===== src/rtl/mem_lsu.sv =====
// mem_lsu: MEM-stage load/store unit. It runs one data-bus transaction at a
// time over a req/ack handshake, steers byte lanes for stores, and extracts
// and extends load data. Non-memory ops pass straight through to mem/wb.
module mem_lsu #(
   parameter int TIMEOUT_CYCLES = 16,
   parameter int CNT_W          = 5
) (
   input  logic        clk,
   input  logic        rst,
   input  logic [4:0]  wd_i,
   input  logic        wreg_i,
   input  logic [31:0] wdata_i,
   input  logic [7:0]  aluop_i,
   input  logic [31:0] mem_addr_i,
   input  logic [31:0] reg2_i,
   output logic [4:0]  wd_o,
   output logic        wreg_o,
   output logic [31:0] wdata_o,
   output logic        stall_req_o,
   output logic        misalign_o,
   output logic        bus_err_o,
   output logic        mem_req_o,
   output logic        mem_we_o,
   output logic [31:0] mem_addr_o,
   output logic [3:0]  mem_sel_o,
   output logic [31:0] mem_wdata_o,
   input  logic        mem_ack_i,
   input  logic [31:0] mem_rdata_i
);

   // Memory-op encodings on the ALU op bus
   localparam logic [7:0] EXE_LB  = 8'b1110_0000;
   localparam logic [7:0] EXE_LH  = 8'b1110_0001;
   localparam logic [7:0] EXE_LW  = 8'b1110_0011;
   localparam logic [7:0] EXE_LBU = 8'b1110_0100;
   localparam logic [7:0] EXE_LHU = 8'b1110_0101;
   localparam logic [7:0] EXE_SB  = 8'b1110_1000;
   localparam logic [7:0] EXE_SH  = 8'b1110_1001;
   localparam logic [7:0] EXE_SW  = 8'b1110_1011;

   localparam logic [CNT_W-1:0] CNT_LAST = CNT_W'(TIMEOUT_CYCLES - 1);

   typedef enum logic [1:0] {
      S_IDLE = 2'd0,
      S_BUS  = 2'd1,
      S_DONE = 2'd2
   } state_t;

   state_t           state_reg;
   logic [7:0]       op_reg;
   logic [1:0]       off_reg;
   logic             store_reg;
   logic [31:0]      cap_reg;
   logic [CNT_W-1:0] cnt_reg;

   logic        is_load;
   logic        is_store;
   logic        is_half;
   logic        is_word;
   logic        misaligned;
   logic        mem_op;
   logic [3:0]  sel_next;
   logic [31:0] lane_wdata;
   logic [7:0]  cap_byte [4];
   logic [7:0]  byte_val;
   logic [15:0] half_val;
   logic [31:0] load_ext;

   // Decode the incoming op into direction and access size
   always_comb begin
      is_load  = 1'b0;
      is_store = 1'b0;
      is_half  = 1'b0;
      is_word  = 1'b0;
      case (aluop_i)
         EXE_LB, EXE_LBU: is_load = 1'b1;
         EXE_LH, EXE_LHU: begin is_load = 1'b1; is_half = 1'b1; end
         EXE_LW:          begin is_load = 1'b1; is_word = 1'b1; end
         EXE_SB:          is_store = 1'b1;
         EXE_SH:          begin is_store = 1'b1; is_half = 1'b1; end
         EXE_SW:          begin is_store = 1'b1; is_word = 1'b1; end
         default:         ;
      endcase
   end

   assign misaligned = (is_load | is_store) &
                       ((is_half & mem_addr_i[0]) | (is_word & (mem_addr_i[1:0] != 2'b00)));
   assign mem_op     = (is_load | is_store) & ~misaligned;

   // Byte-lane enables and lane-replicated store data for the bus request
   always_comb begin
      if (is_word) begin
         sel_next   = 4'b1111;
         lane_wdata = reg2_i;
      end else if (is_half) begin
         sel_next   = mem_addr_i[1] ? 4'b1100 : 4'b0011;
         lane_wdata = {2{reg2_i[15:0]}};
      end else begin
         sel_next   = 4'b0001 << mem_addr_i[1:0];
         lane_wdata = {4{reg2_i[7:0]}};
      end
   end

   // Split the captured read word into byte lanes for offset selection
   generate
      for (genvar gi = 0; gi < 4; gi++) begin : g_cap_byte
         assign cap_byte[gi] = cap_reg[8*gi +: 8];
      end
   endgenerate

   assign byte_val = cap_byte[off_reg];
   assign half_val = off_reg[1] ? cap_reg[31:16] : cap_reg[15:0];

   // Extend captured load data according to the op latched at request time
   always_comb begin
      case (op_reg)
         EXE_LB:  load_ext = {{24{byte_val[7]}}, byte_val};
         EXE_LBU: load_ext = {24'h0, byte_val};
         EXE_LH:  load_ext = {{16{half_val[15]}}, half_val};
         EXE_LHU: load_ext = {16'h0, half_val};
         default: load_ext = cap_reg;
      endcase
   end

   // Pipeline-facing outputs: pass-through, stall, bubble and load writeback
   always_comb begin
      wd_o        = wd_i;
      wreg_o      = wreg_i;
      wdata_o     = wdata_i;
      stall_req_o = 1'b0;
      misalign_o  = 1'b0;
      if (!rst) begin
         wd_o    = 5'd0;
         wreg_o  = 1'b0;
         wdata_o = 32'd0;
      end else begin
         case (state_reg)
            S_IDLE: begin
               if (misaligned) begin
                  misalign_o = 1'b1;
                  wreg_o     = 1'b0;
               end else if (mem_op) begin
                  stall_req_o = 1'b1;
                  wreg_o      = 1'b0;
                  wdata_o     = 32'd0;
               end
            end
            S_BUS: begin
               stall_req_o = 1'b1;
               wreg_o      = 1'b0;
               wdata_o     = 32'd0;
            end
            S_DONE: begin
               if (store_reg) begin
                  wreg_o  = 1'b0;
                  wdata_o = 32'd0;
               end else begin
                  wdata_o = load_ext;
               end
            end
            default: ;
         endcase
      end
   end

   // Bus FSM: issue the request, wait for ack or timeout, then present result
   always_ff @(posedge clk or negedge rst) begin
      if (!rst) begin
         state_reg   <= S_IDLE;
         op_reg      <= 8'd0;
         off_reg     <= 2'd0;
         store_reg   <= 1'b0;
         cap_reg     <= 32'd0;
         cnt_reg     <= '0;
         bus_err_o   <= 1'b0;
         mem_req_o   <= 1'b0;
         mem_we_o    <= 1'b0;
         mem_addr_o  <= 32'd0;
         mem_sel_o   <= 4'd0;
         mem_wdata_o <= 32'd0;
      end else begin
         bus_err_o <= 1'b0;
         case (state_reg)
            S_IDLE: begin
               if (mem_op) begin
                  state_reg   <= S_BUS;
                  op_reg      <= aluop_i;
                  off_reg     <= mem_addr_i[1:0];
                  store_reg   <= is_store;
                  cnt_reg     <= '0;
                  mem_req_o   <= 1'b1;
                  mem_we_o    <= is_store;
                  mem_addr_o  <= {mem_addr_i[31:2], 2'b00};
                  mem_sel_o   <= sel_next;
                  mem_wdata_o <= lane_wdata;
               end
            end
            S_BUS: begin
               if (mem_ack_i) begin
                  cap_reg   <= mem_rdata_i;
                  mem_req_o <= 1'b0;
                  state_reg <= S_DONE;
               end else if (cnt_reg == CNT_LAST) begin
                  cap_reg   <= 32'd0;
                  mem_req_o <= 1'b0;
                  bus_err_o <= 1'b1;
                  state_reg <= S_DONE;
               end else begin
                  cnt_reg <= cnt_reg + 1'b1;
               end
            end
            S_DONE:  state_reg <= S_IDLE;
            default: state_reg <= S_IDLE;
         endcase
      end
   end

endmodule


===== config.mk =====
export PLATFORM = asap7
export DESIGN_NAME = mem_lsu
export DESIGN_NICKNAME = d
export VERILOG_FILES = /design/src/rtl/mem_lsu.sv
export SDC_FILE = /design/constraint.sdc
export NUM_CORES = 1
export LEC_CHECK = 0
export ABC_AREA = 1
export BUFFER_PORTS_ARGS = -buffer_cell BUFx3_ASAP7_75t_R
export CAP_MARGIN = 20
export CORE_ASPECT_RATIO = 0.8
export CORE_MARGIN = 1
export CORE_UTILIZATION = 50
export CORNER = WC
export DETAILED_ROUTE_END_ITERATION = 7
export HOLD_SLACK_MARGIN = 5.0
export PLACE_DENSITY = 0.88
export SYNTH_ARGS = -nofsm -noshare
export SYNTH_HDL_FRONTEND = slang
export SYNTH_SLANG_ARGS = --single-unit

===== constraint.sdc =====
# times in ps, capacitances in fF
create_clock -name clk -period 710 [get_ports clk]
set_input_delay 35.5 -clock clk [delete_from_list [all_inputs] [get_ports clk]]
set_output_delay 35.5 -clock clk [all_outputs]
set_load 3 [all_outputs]

==> impl_metrics.tcl <==
set metrics [dict create \
    path_cells "BUFx2 > NOR2x1 > AO21x1 > OAI21x1 > OAI21x1 > AOI21x1 > BUFx3" \
    fin_cells 1621 \
    cp_slowest_cell "DFFASRHQNx1" \
    fin_nets 1657 \
    wl_m3_um 1558 \
    routabilityCongestion 0.5982 \
    areaGrowthSynthToFinish_pct 47.76 \
    drtPass1Iterations 4 \
    netlist_top_cells_count "OAI21x1 (168), INVx1 (156), NAND2x1 (142)" \
    dieArea_um2 291.0 \
    period_share 0.9214 \
    vias 10470 \
    synth_top_area_frac 0.3952 \
    routed_wl_um 3156 \
    drt-wirelength-per-cell_um 1.947 \
    wl_m4_um 400 \
    cpMostUsedCell "OAI21x1" \
    slowest_delay_ps 157 \
    critPathLaunchType "flip-flop" \
    cts-root-buf "BUFx4" \
    rows 49 \
    cts_tree "built" \
    worstSetupPathType "reg -> out" \
    synth.avg_cell_area_um2 0.1304 \
    grt_overflow 0 \
    cts_buffers 17 \
    grt.total_usage 0.1322 \
    clk_pin_slew_ps 20 \
    cap_violations 0 \
    layout-drive-gt1-share 0.4353 \
    grt_pass1_wl_um 5007 \
    synth.yosys.warnings 1 \
    port_buffers 253 \
    wl_m2_um 1024 \
    worst_pin_slew_ps 270.0 \
    grt_max_degree 70 \
    fill_cells 924 \
    peakVddDrop_mv 1.920 \
    path_buf_inv 2 \
    synth_area_leaders "DFFASRHQNx1 (40%), OAI21x1 (17%), NAND2x1 (11%)" \
    period_needed_ps 654.2 \
    htree_levels 4 \
    async_reset_ff_frac 1.000 \
    yosysMostFrequentCell "OAI21x1" \
    synthFlopType "DFFASRHQNx1" \
    ys_seq_elements 118 \
    core_area_um2 222.2 \
    status "finished clean" \
    top_level_ports 256 \
    setup_viol 0 \
    fmax_mhz 1529 \
    slew_headroom 0.1563 \
    leakagePower_nw 1807 \
    viasPerCell 6.461 \
    synth_cells 868 \
    cp-end-kind "primary output" \
    diodes 0 \
    fin_skew_ps 7.092 \
    syn-cell-area_um2 113.2 \
    power_density_nw_per_um2 4355 \
    crit_family "buffers and inverters" \
    grt_pass1_vias 10030 \
    hpwlAfterDp_um 2045 \
    placed_cells 1296 \
    clkSinkCount 118 \
    rsz0062_at_grt "no" \
    yosys.area.top_type "DFFASRHQNx1" \
    cp.arrival_ps 619 \
    finalHoldViolations 0 \
    clk_latency_ps 121 \
    finalMaxSlewViolations 0 \
    crit_fanout 25 \
    cts_max_path_buffers 2 \
    drcViolationCount 0 \
    die_w_um 18.82 \
    postRouteAntennaNets 0 \
    worstHoldPathType "in -> reg" \
    fin_tns_setup_ps 0 \
    ys_seq_area_frac 0.3952 \
    crit_required_ps 675 \
    yosysUniqueCellTypes 25 \
    dieHeight_um 15.46 \
    start_util 0.5095 \
    drtIter0Drc 200 \
]
-- layout make-up --
| class | count | area [um2] | area share |
|---|---|---|---|
| Tap cell | 98 | 2.858 | 0.01709 |
| Timing Repair Buffer | 563 | 45.31 | 0.2709 |
| Multi-Input combinational cell | 534 | 56.95 | 0.3405 |
| Sequential cell | 118 | 44.73 | 0.2674 |
| Inverter | 158 | 6.969 | 0.04167 |
| Clock inverter | 5 | 0.4082 | 0.002441 |
| Clock buffer | 25 | 4.782 | 0.02859 |
| Tie cell | 120 | 5.249 | 0.03138 |
-- path summary, 6_finish.rpt --
check,from,to,slack [ps],depth (start not counted)
hold / removal,reg2_i[15],mem_wdata_o[15]$_DFFE_PN0P_,10,5
setup / recovery,off_reg[1]$_DFFE_PN0P_,wdata_o[1],56,7
setup reg to reg,state_reg[0]$_DFFE_PN0P_,mem_wdata_o[0]$_DFFE_PN0P_,184,7
hold reg to reg,mem_addr_o[7]$_DFFE_PN0P_,mem_addr_o[7]$_DFFE_PN0P_,82,1
max in group asynchronous,rst,mem_wdata_o[10]$_DFFE_PN0P_,579,4
min in group asynchronous,rst,cnt_reg[2]$_DFFE_PN0P_,17,4
-- cells by family after synthesis --
group | share of synthesized area
buf+inv | 0.1010
other cells | 0.0007728
simple gates | 0.1774
compound gates | 0.3257
flops | 0.3952
-- timing repair --
action / 4_1_cts / 5_1_grt
hold buffers: 269 / 25
setup endpoints to repair: 0 / 16
hold endpoints to repair: 159 / 10
setup buffers: 0 / 1
-- stage by stage --
stage	power [mW]	utilization	worst slack, ps	hold WS (ps)	area [um2]
detailed placement	0.5283	0.6319	149.7	64.86	140.4
global route	0.7509	0.7528	27.43	6.022	167.3
CTS	0.7206	0.7439	18.14	-31.72	165.3
finish	0.7284	0.7528	55.82	10.11	167.3
global placement	0.5254	0.6319	163.8	63.99	140.4
floorplan	0.4415	-	255.2	7.252	118.4
-- report_power, final --
part,leakage (nW),internal [mW],switching [mW]
clock network,104,0.110,0.0625
registers,282,0.208,0.0433
logic,1420,0.139,0.164
-- per-layer routing --
layer,track usage,share of wire,vias up
M1,-,-,3935
M7,0,0.00063,-
M6,0,0,2
M4,0.05199,0.13,204
M3,0.2668,0.49,815
M2,0.2824,0.32,5516
M5,0.04709,0.054,2
-- tightest hold or removal path, stage by stage --
cell and delay [ps]:
BUFx2 23, BUFx3 28, OAI21x1 20, OA21x2 34
OAI21x1 12
-- cell usage in the layout, fill, tap and decap left out, drive strengths merged --
master,synthesis,final
BUF,56,588
OAI21,168,168
INV,158,163
NAND2,145,145
DFFASRHQN,118,118
TIEHI,1,118
AOI21,49,49
OA21,35,35
NOR2,33,33
OAI22,32,32
AND2,27,27
AO21,22,22
AOI211,8,8
AND3,6,6
NAND3,5,5
NOR3,3,3
TIELO,1,2
AND4,1,1
Note: power is estimated with default switching activity, not from simulation.
